--- config.mk ---
export PLATFORM = ihp-sg13g2
export DESIGN_NAME = i2s_audio_tx_flat
export DESIGN_NICKNAME = d
export VERILOG_FILES = /design/src/rtl/i2s_audio_tx_if.sv /design/src/rtl/i2s_audio_tx.sv /design/src/flat_wrapper.sv
export SDC_FILE = /design/constraint.sdc
export NUM_CORES = 1
export LEC_CHECK = 0
export BUFFER_PORTS_ARGS = -buffer_cell sg13g2_buf_2
export CORE_ASPECT_RATIO = 1.1
export CORE_MARGIN = 25
export CORE_UTILIZATION = 59
export DETAILED_ROUTE_END_ITERATION = 7
export GPL_ROUTABILITY_DRIVEN = 0
export GPL_TIMING_DRIVEN = 0
export HOLD_SLACK_MARGIN = 0.03
export PLACE_DENSITY = 0.9
export SLEW_MARGIN = 0
export SYNTH_ARGS = -nofsm -noshare
export SYNTH_HDL_FRONTEND = slang
export SYNTH_SLANG_ARGS = --single-unit
--- constraint.sdc ---
create_clock -name clk -period 2.4 [get_ports clk]
set_input_delay 0.36 -clock clk [delete_from_list [all_inputs] [get_ports clk]]
set_output_delay 0.36 -clock clk [all_outputs]
set_load 0.005 [all_outputs]
--- src/rtl/i2s_audio_tx_if.sv ---
// rtl/i2s_audio_tx_if.sv - sample-side bus between tone datapath and I2S transmitter
// Optional mute signal is present only when I2S_TX_MUTE_EN is defined.
interface i2s_audio_tx_if;
  logic [15:0] audio_in_left;
  logic [15:0] audio_in_right;
  logic        sample_req;
`ifdef I2S_TX_MUTE_EN
  logic        mute;

  modport master (output audio_in_left, output audio_in_right, output mute, input sample_req);
  modport slave  (input audio_in_left, input audio_in_right, input mute, output sample_req);
`else
  modport master (output audio_in_left, output audio_in_right, input sample_req);
  modport slave  (input audio_in_left, input audio_in_right, output sample_req);
`endif
endinterface

--- src/rtl/i2s_audio_tx.sv ---
// rtl/i2s_audio_tx.sv - 16-bit stereo I2S serializer with DAC clock generation
// Optional feature macro: I2S_TX_MUTE_EN (adds mute on the sample bus).
module i2s_audio_tx #(
  parameter logic [15:0] RESET_SAMPLE = 16'h0000
) (
  input  logic            clk,
  input  logic            rst_n,
  i2s_audio_tx_if.slave   bus,
  output logic            audio_mclk,
  output logic            audio_lrck,
  output logic            audio_sck,
  output logic            audio_sdin
);

  logic [8:0]  cnt;
  logic [15:0] hold_l;
  logic [15:0] hold_r;
  logic        sdin_q;
  logic        req_q;

  logic [15:0] cap_l;
  logic [15:0] cap_r;
  logic [31:0] frame_word;
  logic [4:0]  next_slot;
  logic [4:0]  bit_idx;
  logic        frame_end;
  logic        slot_end;

  assign frame_end  = (cnt == 9'd511);
  assign slot_end   = (cnt[3:0] == 4'hF);
  assign frame_word = {hold_l, hold_r};
  assign next_slot  = cnt[8:4] + 5'd1;
  // Slot n carries F[32-n]; modulo 32 this maps slot 0 onto F[0], i.e. the
  // right LSB still sitting in hold_r on the wrap edge, before it is replaced.
  // The sdin flop therefore carries the previous frame's LSB into slot 0.
  assign bit_idx    = 5'd0 - next_slot;

  // Values loaded into the holding registers at the frame boundary.
  always_comb begin
    cap_l = bus.audio_in_left;
    cap_r = bus.audio_in_right;
`ifdef I2S_TX_MUTE_EN
    if (bus.mute) begin
      cap_l = 16'h0000;
      cap_r = 16'h0000;
    end
`endif
  end

  // Free-running frame counter; all DAC clocks are bits of it.
  always_ff @(posedge clk or negedge rst_n) begin
    if (!rst_n) cnt <= 9'd0;
    else        cnt <= cnt + 9'd1;
  end

  // Capture one stereo pair per frame on the wrap edge only.
  always_ff @(posedge clk or negedge rst_n) begin
    if (!rst_n) begin
      hold_l <= RESET_SAMPLE;
      hold_r <= RESET_SAMPLE;
    end else if (frame_end) begin
      hold_l <= cap_l;
      hold_r <= cap_r;
    end
  end

  // Serial data changes only on the SCK falling edge (end of each slot).
  always_ff @(posedge clk or negedge rst_n) begin
    if (!rst_n)        sdin_q <= 1'b0;
    else if (slot_end) sdin_q <= frame_word[bit_idx];
  end

  // Request pulse registered one cycle ahead so it is high exactly at cnt == 510.
  always_ff @(posedge clk or negedge rst_n) begin
    if (!rst_n) req_q <= 1'b0;
    else        req_q <= (cnt == 9'd509);
  end

  assign audio_mclk     = cnt[1];
  assign audio_sck      = cnt[3];
  assign audio_lrck     = cnt[8];
  assign audio_sdin     = sdin_q;
  assign bus.sample_req = req_q;

endmodule

--- src/flat_wrapper.sv ---
// flat-port wrapper written by rule: the top's interface ports become plain ports
module i2s_audio_tx_flat 
#(
  parameter logic [15:0] RESET_SAMPLE = 16'h0000
)
  (clk, rst_n, audio_mclk, audio_lrck, audio_sck, audio_sdin, bus_audio_in_left, bus_audio_in_right, bus_sample_req);
  i2s_audio_tx_if bus_i ();
  input  logic clk;
  input  logic rst_n;
  output logic audio_mclk;
  output logic audio_lrck;
  output logic audio_sck;
  output logic audio_sdin;
  input wire logic [$bits(bus_i.audio_in_left)-1:0] bus_audio_in_left;
  input wire logic [$bits(bus_i.audio_in_right)-1:0] bus_audio_in_right;
  output wire logic [$bits(bus_i.sample_req)-1:0] bus_sample_req;
  assign bus_i.audio_in_left = bus_audio_in_left;
  assign bus_i.audio_in_right = bus_audio_in_right;
  assign bus_sample_req = bus_i.sample_req;
  i2s_audio_tx #(.RESET_SAMPLE(RESET_SAMPLE)) u_core (.clk(clk), .rst_n(rst_n), .bus(bus_i), .audio_mclk(audio_mclk), .audio_lrck(audio_lrck), .audio_sck(audio_sck), .audio_sdin(audio_sdin));
endmodule
==> impl_metrics.toml, run 1 <==
[outcome]
status = "finished, final reports clean"

[sta]
max_freq_mhz = 528.3
slew_viol_final = 0
finalCritPeriodShare_pct = 78.86
skew_ns = 0.005004
period_needed_ns = 1.893
hold_viol_final = 0
tightestPinTransition_ns = 0.4737
rsz0062_at_grt = "false"
drv_fanout = 0
finalSetupViolCount = 0
whs_ns = 0.3177
setup_tns_ns = 0
maxSlewHeadroom_pct = 81.11
setup_slack_ns = 0.5072

[finish]
finalNetCount = 230
regArea_mm2 = 0.002107
stdcell_area_mm2 = 0.004140
drive_gt1_share_pct = 28.64
antennaDiodeCount = 0
fin_util_pct = 71.49
nFillCells = 225
multi_input_area_mm2 = 0.001285
syn_to_final_growth_pct = 17.09

[route]
ant_nets = 0
wl_metal3_um = 2438
highest_layer = "Metal4"
wirelength_um = 6205
metal4_length_um = 146
drc = 0
drtIter0Drc = 79
wl_metal2_um = 3621
vias = 1246
wl_per_cell_um = 31.18
viasPerCell = 6.261
firstDrtPassIters = 4

[global_routing]
grt.overflow.total = 0
grt_pass1_wl_um = 9669
grt_max_degree = 9
grt_usage_pct = 5.430
grt_pass1_vias = 1326
antenna_found_initial = 0

[setup_path]
critPathKind = "flop to flop"
crit_cells = 7
r2r_slack_ns = 0.51
worst_ep_arrival_time_ns = 1.99
max_stage_delay_ns = 0.44
required_ns = 2.50
cp_max_fo = 8
cp-start-kind = "flop"
cp-end-kind = "flop"
ff2ff_path_depth = 7
critical_path.slowest_cell = "nor4_2"
rr_endpoint = "u_core.hold_l[1]$_DFFE_PN0P_"
critPathTopFamily = "buffers and inverters"
setup.worst_path.end = "u_core.hold_l[1]$_DFFE_PN0P_"
worst-path-buf-inv = 4
r2r_start = "u_core.cnt[5]$_DFF_PN0_"
path_cells = "buf_8 -> buf_1 -> nand2_2 -> nor4_2 -> buf_8 -> buf_1 -> mux2_1"
startpoint = "u_core.cnt[5]$_DFF_PN0_"

[power_and_ir_drop]
swShare_pct = 13.32
p_int_uw = 1119
p_sw_uw = 171.9
comb_power_share_pct = 2.3
powerDensity_mw_per_mm2 = 311.7
p_leak_uw = 0.1360
ir_drop_uv = 2396
clkPwrFrac_pct = 23.3
seq_power_share_pct = 74.3

[synthesis]
synth_nets = 167
synth_seq_cells = 43
yosysSeqAreaShare_pct = 59.57
yosysTopAreaCellShare_pct = 59.57
avgSynthCellArea_um2 = 26.59
synth_area_mm2 = 0.003536
yosysMostFrequentCell = "dfrbpq_1"
synth.lib_cells_used.distinct = 24
postSynthCellCount = 133
yosysTopAreaCell = "dfrbpq_1"
synth_area_leaders = "dfrbpq_1, mux2_1, mux4_1, buf_8, xnor2_1"
synth_common_cells = "dfrbpq_1, mux2_1, mux4_1, nor2_1"
yosys_warnings = 1
ys.flop_type = "dfrbpq_1"

[die]
fp.dieH_um = 131.2
tap_cells = 0
io_pins = 39
initial_utilization_pct = 61.06
die_w_um = 123.8
die-area_mm2 = 0.01624
num_rows = 21
core_area_mm2 = 0.005792

[clock_network]
cts.sinks = 43
tritoncts = "built"
htree_levels = 3
clock_latency_ns = 0.22
postCtsSetupRepairBufs = 0
postCtsHoldBufs = 0
clockBufferDepth = 2
cts.clk_slew.worst_paths_ns = 0.04
cts_buffers = 9
clock-root-buffer = "buf_4"
cts_resized = 0

[placement]
dp_slack_ns = 0.5270
portBuffers = 38
placed_cell_area_mm2 = 0.003983
hpwl_um = 5012

[run]
maxCapViolations = 0

[hold_path]
hp-class = "flop to flop"
min-delay-start = "u_core.cnt[2]$_DFF_PN0_"
## layer usage
metal | GRT usage [%] | vias to the layer above
Metal3 | 7.464 | 25
Metal5 | 0 | -
Metal1 | - | 651
Metal4 | 0 | 0
Metal2 | 15.17 | 570
## worst min-delay path by stage
stage / to / slack [ns] / cells past startpoint
after CTS: u_core.hold_l[14]$_DFFE_PN0P_ / 0.32 / 2
final: u_core.cnt[2]$_DFF_PN0_ / 0.32 / 1
after floorplan: u_core.cnt[2]$_DFF_PN0_ / 0.28 / 1
after detailed placement: u_core.audio_sdin$_DFFE_PN0P_ / 0.31 / 2
after global routing: u_core.hold_r[13]$_DFFE_PN0P_ / 0.31 / 2
after global placement: u_core.audio_sdin$_DFFE_PN0P_ / 0.29 / 2
## logic make-up (layout without fill, tap and decap cells)
family | Yosys count | in the layout | share of synthesized area, %
buffers and inverters | 11 | 77 | 4.105
DFF | 43 | 43 | 59.57
and+or+nand+nor | 24 | 24 | 6.260
xor gates and xnor gates | 8 | 8 | 3.284
muxes | 43 | 43 | 25.55
AOI/OAI and AO/OA | 4 | 4 | 1.230
## state kept, by name (all words and copies together), names as in the netlist
| signal | flops |
|---|---|
| u_core.hold_r | 16 |
| u_core.hold_l | 16 |
| u_core.bus.sample_req | 1 |
| u_core.cnt | 9 |
| u_core.audio_sdin | 1 |
## cell usage in the layout, fill, tap and decap left out
cell      netlist  final
a221oi_1        1      1
nor2b_1         1      1
inv_1           5     10
nand2b_1        1      1
nand2_1         5      5
buf_1           0     14
nor2_1          6      6
mux2_2          2      2
xnor2_1         5      5
nor3_1          1      1
nand3_1         1      1
buf_8           4      4
a21oi_1         2      2
buf_4           1     10
xor2_1          3      3
nand4_1         2      2
mux2_1         35     35
nor4_2          1      1
or2_1           2      2
nand2_2         1      1
dfrbpq_1       43     43
a22oi_1         1      1
mux4_1          6      6
nor4_1          3      3
buf_2           1     39
## per-stage QoR
stage / total power, µW / cells
after global routing: 1323 / 199
after floorplan: 972.3 / 133
after global placement: 996.5 / 171
final: 1291 / 199
after detailed placement: 1002 / 185
after CTS: 1294 / 199
## power groups by stage
stage	Clock, µW	Combinational [µW]	Sequential [µW]
6_report	301	30.1	959
5_1_grt	333	32.7	958
4_1_cts	305	30.0	959
3_5_place_dp	0	29.9	972
3_3_place_gp	0	24.8	972
2_1_floorplan	0	0.0190	972
## area by class of cell
class / instances / share of cell area, %
sequential: 43 / 50.88
multi-input combinational: 79 / 31.03
timing repair buffer: 52 / 10.78
clock buffer: 9 / 3.155
buffer: 6 / 2.848
clock inverter: 5 / 0.6573
inverter: 5 / 0.6573
No activity file was read; power rests on OpenSTA's default activity.
==> run 2, diff against run 1 <==
--- a/config.mk
+++ b/config.mk
@@ -8,12 +8,12 @@
 export BUFFER_PORTS_ARGS = -buffer_cell sg13g2_buf_2
 export CORE_ASPECT_RATIO = 1.1
 export CORE_MARGIN = 25
-export CORE_UTILIZATION = 59
+export CORE_UTILIZATION = 55
 export DETAILED_ROUTE_END_ITERATION = 7
 export GPL_ROUTABILITY_DRIVEN = 0
 export GPL_TIMING_DRIVEN = 0
 export HOLD_SLACK_MARGIN = 0.03
-export PLACE_DENSITY = 0.9
+export PLACE_DENSITY = 0.85
 export SLEW_MARGIN = 0
 export SYNTH_ARGS = -nofsm -noshare
 export SYNTH_HDL_FRONTEND = slang
==> constraint.sdc (replaced) <==
create_clock -name clk -period 1.8 [get_ports clk]
set_input_delay 0.27 -clock clk [delete_from_list [all_inputs] [get_ports clk]]
set_output_delay 0.27 -clock clk [all_outputs]
set_load 0.005 [all_outputs]
==> impl_metrics.toml, run 2 (same netlist as run 1, synthesis figures left out) <==
[clock_network]
tritoncts = "built"
clock_latency_ns = 0.23
clock-root-buffer = "buf_4"
cts.clk_slew.worst_paths_ns = 0.04
htree_levels = 3
cts_buffers = 9
cts.sinks = 43
clockBufferDepth = 2

[route]
wl_per_cell_um = 31.16
metal4_length_um = 79
ant_nets = 0
firstDrtPassIters = 4
viasPerCell = 5.985
drtIter0Drc = 57
wl_metal3_um = 2475
wl_metal2_um = 3676
vias = 1197
wirelength_um = 6231
drc = 0

[sta]
skew_ns = 0.002296
finalCritPeriodShare_pct = 94.03
period_needed_ns = 1.693
slew_viol_final = 0
max_freq_mhz = 590.8
whs_ns = 0.2295
setup_tns_ns = 0
hold_viol_final = 0
rsz0062_at_grt = "false"
maxSlewHeadroom_pct = 86.73
finalSetupViolCount = 0
tightestPinTransition_ns = 0.3326
drv_fanout = 0

[die]
fp.dieH_um = 134.1
core_area_mm2 = 0.006020
num_rows = 21
initial_utilization_pct = 58.74
io_pins = 39
die_w_um = 126.5
tap_cells = 0
die-area_mm2 = 0.01696

[placement]
dp_cells = 184
placed_cell_area_mm2 = 0.003975
portBuffers = 38
hpwl_um = 5054

[setup_path]
cp-start-kind = "flop"
ff2ff_path_depth = 8
worst_ep_arrival_time_ns = 1.80
path_cells = "buf_8 -> buf_1 -> nand2_2 -> nor4_2 -> buf_8 -> buf_8 -> buf_1 -> mux2_1"
critical_path.slowest_cell = "buf_1"
max_stage_delay_ns = 0.26
critPathKind = "flop to flop"
crit_cells = 8
worst-path-buf-inv = 5
cp_max_fo = 8
crit_path_frequent_cell = "buf_8"
critPathTopFamily = "buffers and inverters"
required_ns = 1.91
cp-end-kind = "flop"

[global_routing]
grt_pass1_wl_um = 9727
antenna_found_initial = 0
grt.overflow.total = 0
grt_pass1_vias = 1327
grt_max_degree = 9
grt_usage_pct = 5.441

[hold_path]
hp-class = "input pin to flop"
holdPathStages = 2

[finish]
drive_gt1_share_pct = 29.00
stdcell_area_mm2 = 0.004164
final_common_cell = "dfrbpq_1"
antennaDiodeCount = 0
reg_top3 = "u_core.hold_l x16, u_core.hold_r x16, u_core.cnt x9"
layout_common_cells = "dfrbpq_1, buf_2, mux2_1"
syn_to_final_growth_pct = 17.75
finalNetCount = 231
fin_cells = 200

[power_and_ir_drop]
p_leak_uw = 0.1448
ir_drop_uv = 3220
powerDensity_mw_per_mm2 = 413.4

[run]
maxCapViolations = 0

[outcome]
status = "finished, final reports clean"
==> run 2: cell types whose count changed in the layout (fill, tap and decap cells not counted) <==
cell,before,now
buf_8,4,5
==> run 2: layer usage <==
metal / track usage (%) / part of all wire (%) / vias to the layer above
Metal4: 0 / 1.3 / 0
Metal3: 7.647 / 40 / 17
Metal5: 0 / 0 / -
Metal1: - / - / 653
Metal2: 15.00 / 59 / 527
==> run 2: power breakdown <==
| group | internal, µW | total (µW) | switching, µW |
|---|---|---|---|
| Sequential | 1280 | 1280 | 0 |
| Clock | 192 | 403 | 211 |
| Combinational | 20.1 | 39.3 | 19.2 |
| Total | 1490 | 1720 | 230 |
==> run 2: through the flow <==
step / util, % / setup slack, ns / power [µW]
floorplan: - / 0.6003 / 1296
global placement: 64.47 / 0.4443 / 1329
detailed placement: 66.03 / -0.08978 / 1335
CTS: 69.17 / 0.1421 / 1731
global route: 69.17 / 0.004220 / 1772
finish: 69.17 / 0.1074 / 1721
==> run 2: path summary, 6_finish.rpt <==
path | slack (ns) | from | endpoint
worst max-delay path | 0.11 | u_core.cnt[5]$_DFF_PN0_ | u_core.hold_l[9]$_DFFE_PN0P_
worst min-delay path | 0.23 | bus_audio_in_right[0] | u_core.hold_r[0]$_DFFE_PN0P_
worst max register to register | 0.11 | u_core.cnt[5]$_DFF_PN0_ | u_core.hold_l[9]$_DFFE_PN0P_
worst min register to register | 0.31 | u_core.audio_sdin$_DFFE_PN0P_ | u_core.audio_sdin$_DFFE_PN0P_
max in group asynchronous | 1.07 | rst_n | u_core.hold_l[11]$_DFFE_PN0P_
min in group asynchronous | 0.41 | rst_n | u_core.cnt[6]$_DFF_PN0_
==> run 2: cell type report <==
cell class	count	area, µm²
Buffer	6	117.9
Clock buffer	9	130.6
Clock inverter	5	27.22
Fill cell	261	1856
Inverter	5	27.22
Multi-Input combinational cell	79	1285
Sequential cell	43	2107
Timing Repair Buffer	53	469.9
==> run 2: worst register-to-register path, stage delays in order, from the launching register on <==
cell,delay [ns]
dfrbpq_1,0.20
buf_8,0.08
buf_1,0.27
nand2_2,0.19
nor4_2,0.21
buf_8,0.14
buf_8,0.08
buf_1,0.20
mux2_1,0.23
==> run 2: timing repair <==
action	in CTS	in global routing
setup endpoints to repair	24	0
gates resized for setup	0	0
endpoints found under the hold margin	0	0
hold buffers	0	0
setup buffers	2	0
==> run 3, diff against run 2 <==
--- a/config.mk
+++ b/config.mk
@@ -5,6 +5,7 @@
 export SDC_FILE = /design/constraint.sdc
 export NUM_CORES = 1
 export LEC_CHECK = 0
+export ABC_AREA = 1
 export BUFFER_PORTS_ARGS = -buffer_cell sg13g2_buf_2
 export CORE_ASPECT_RATIO = 1.1
 export CORE_MARGIN = 25
@@ -14,7 +15,7 @@
 export GPL_TIMING_DRIVEN = 0
 export HOLD_SLACK_MARGIN = 0.03
 export PLACE_DENSITY = 0.85
-export SLEW_MARGIN = 0
+export SLEW_MARGIN = 40
 export SYNTH_ARGS = -nofsm -noshare
 export SYNTH_HDL_FRONTEND = slang
 export SYNTH_SLANG_ARGS = --single-unit
==> impl_metrics.toml, run 3 <==
[outcome]
status = "finished, final reports clean"

[global_routing]
grt_pass1_vias = 1624
grt_max_degree = 9
grt_usage_pct = 5.599
antenna_found_initial = 0
grt_pass1_wl_um = 10350
grt.overflow.total = 0

[clock_network]
tritoncts = "built"
cts.clk_slew.worst_paths_ns = 0.04
cts_resized = 0
clock_latency_ns = 0.23
clockBufferDepth = 2
htree_levels = 3
postCtsSetupRepairBufs = 0
clock-root-buffer = "buf_4"
postCtsHoldBufs = 0
cts_buffers = 9
cts.sinks = 43

[setup_path]
ff2ff_path_depth = 11
critical_path.slowest_cell = "dfrbpq_1"
path_cells = "buf_8 -> buf_2 -> inv_4 -> buf_1 -> nor4_2 -> nand2_2 -> nor2_2 -> nand2_2 -> buf_4 -> buf_1 -> mux2_1"
critPathKind = "flop to flop"
required_ns = 1.91
cp-end-kind = "flop"
cp-start-kind = "flop"
max_stage_delay_ns = 0.19
worst_ep_arrival_time_ns = 1.78
cp_max_fo = 8

[finish]
final_common_cell = "dfrbpq_1"
antennaDiodeCount = 0
nFillCells = 307
regArea_mm2 = 0.002107
stdcell_area_mm2 = 0.004295
drive_gt1_share_pct = 21.93
multi_input_area_mm2 = 0.001350
layout_common_cells = "dfrbpq_1, buf_2, nand2_1"
finalNetCount = 300
reg_top3 = "u_core.hold_l x16, u_core.hold_r x16, u_core.cnt x9"
syn_to_final_growth_pct = 17.18

[sta]
hold_viol_final = 0
drv_fanout = 0
max_freq_mhz = 600.7
period_needed_ns = 1.665
setup_tns_ns = 0
tightestPinTransition_ns = 0.2372
finalSetupViolCount = 0
finalCritPeriodShare_pct = 92.49
skew_ns = 0.005571
slew_viol_final = 0
rsz0062_at_grt = "false"
maxSlewHeadroom_pct = 90.54

[synthesis]
synth_seq_cells = 43
synth_area_mm2 = 0.003665
synth_area_leaders = "dfrbpq_1, mux2_1, nand2_1, nand3_1, nor2_1"
yosysTopAreaCell = "dfrbpq_1"
synth_common_cells = "dfrbpq_1, nand2_1, nand3_1"
yosysMostFrequentCell = "dfrbpq_1"
synth.lib_cells_used.distinct = 19
yosys_warnings = 1
ys.flop_type = "dfrbpq_1"
yosysTopAreaCellShare_pct = 57.48
synth_nets = 234
avgSynthCellArea_um2 = 18.33
yosysSeqAreaShare_pct = 57.48
postSynthCellCount = 200

[die]
initial_utilization_pct = 57.03
tap_cells = 0
die_w_um = 127.8
io_pins = 39
die-area_mm2 = 0.01734
core_area_mm2 = 0.006427
num_rows = 22
fp.dieH_um = 135.6

[placement]
hpwl_um = 5045
portBuffers = 38
placed_cell_area_mm2 = 0.004133

[route]
metal4_length_um = 114
vias = 1476
drtIter0Drc = 91
drc = 0
firstDrtPassIters = 4
wl_per_cell_um = 23.64
wl_metal3_um = 2938
wirelength_um = 6359
viasPerCell = 5.487
wl_metal2_um = 3305
ant_nets = 0

[hold_path]
hp-class = "input pin to flop"
holdPathStages = 3

[power_and_ir_drop]
ir_drop_uv = 2678
p_leak_uw = 0.1598
powerDensity_mw_per_mm2 = 413.2

[run]
maxCapViolations = 0
==> run 3: layout make-up <==
| cell class | instances | share of cell area, % |
|---|---|---|
| Sequential cell | 43 | 49.05 |
| Multi-Input combinational cell | 130 | 31.43 |
| Timing Repair Buffer | 55 | 10.98 |
| Clock buffer | 9 | 3.042 |
| Buffer | 9 | 2.450 |
| Inverter | 18 | 2.408 |
| Clock inverter | 5 | 0.6337 |
==> run 3: logic make-up after synthesis <==
| kind of cell | count (synthesis) | synth area share, % |
|---|---|---|
| AND/OR/NAND/NOR | 89 | 19.95 |
| flip-flops | 43 | 57.48 |
| buffers and inverters | 27 | 5.693 |
| multiplexers | 23 | 11.39 |
| AO/OA/AOI/OAI | 11 | 2.723 |
| XOR/XNOR | 7 | 2.772 |
==> run 3: per-layer routing <==
layer | up-vias | GRT usage (%) | share of wire, %
Metal1 | 821 | - | -
Metal2 | 629 | 14.21 | 52
Metal3 | 26 | 8.809 | 46
Metal4 | 0 | 0 | 1.8
Metal5 | - | 0 | 0
==> run 3: per-stage QoR <==
stage | hold slack (ns) | power, µW | cells | setup slack (ns) | util (%)
after floorplan | 0.2586 | 1340 | 200 | 0.7643 | -
after global placement | 0.2688 | 1380 | 238 | 0.6418 | 62.39
after detailed placement | 0.2788 | 1387 | 255 | 0.06328 | 64.31
after CTS | 0.2068 | 1785 | 269 | 0.03999 | 66.77
after global routing | 0.2044 | 1828 | 269 | 0.0005511 | 66.83
final | 0.2161 | 1775 | 269 | 0.1353 | 66.83
==> run 3: worst paths after layout <==
check                                           endpoint  slack [ns]                    start
max reg2reg                 u_core.hold_l[5]$_DFFE_PN0P_        0.14  u_core.cnt[5]$_DFF_PN0_
min                         u_core.hold_r[2]$_DFFE_PN0P_        0.22    bus_audio_in_right[2]
min reg2reg                      u_core.cnt[0]$_DFF_PN0_        0.29  u_core.cnt[0]$_DFF_PN0_
max in group asynchronous  u_core.hold_l[10]$_DFFE_PN0P_        1.07                    rst_n
min in group asynchronous   u_core.hold_l[7]$_DFFE_PN0P_        0.40                    rst_n
max                         u_core.hold_l[5]$_DFFE_PN0P_        0.14  u_core.cnt[5]$_DFF_PN0_
==> run 3: critical path, delay by kind of cell (launching register included) <==
family / cells / cell delay [ns]
buffers and inverters: 6 / 0.70
flip-flops: 1 / 0.19
multiplexers: 1 / 0.17
AND/OR/NAND/NOR: 4 / 0.48
==> run 3: where the power goes <==
group          internal [µW]  switching, µW  total, µW
sequential              1290           10.7       1300
combinational           39.8           31.3       71.1
clock                    192            210        401
total                   1520            252       1770
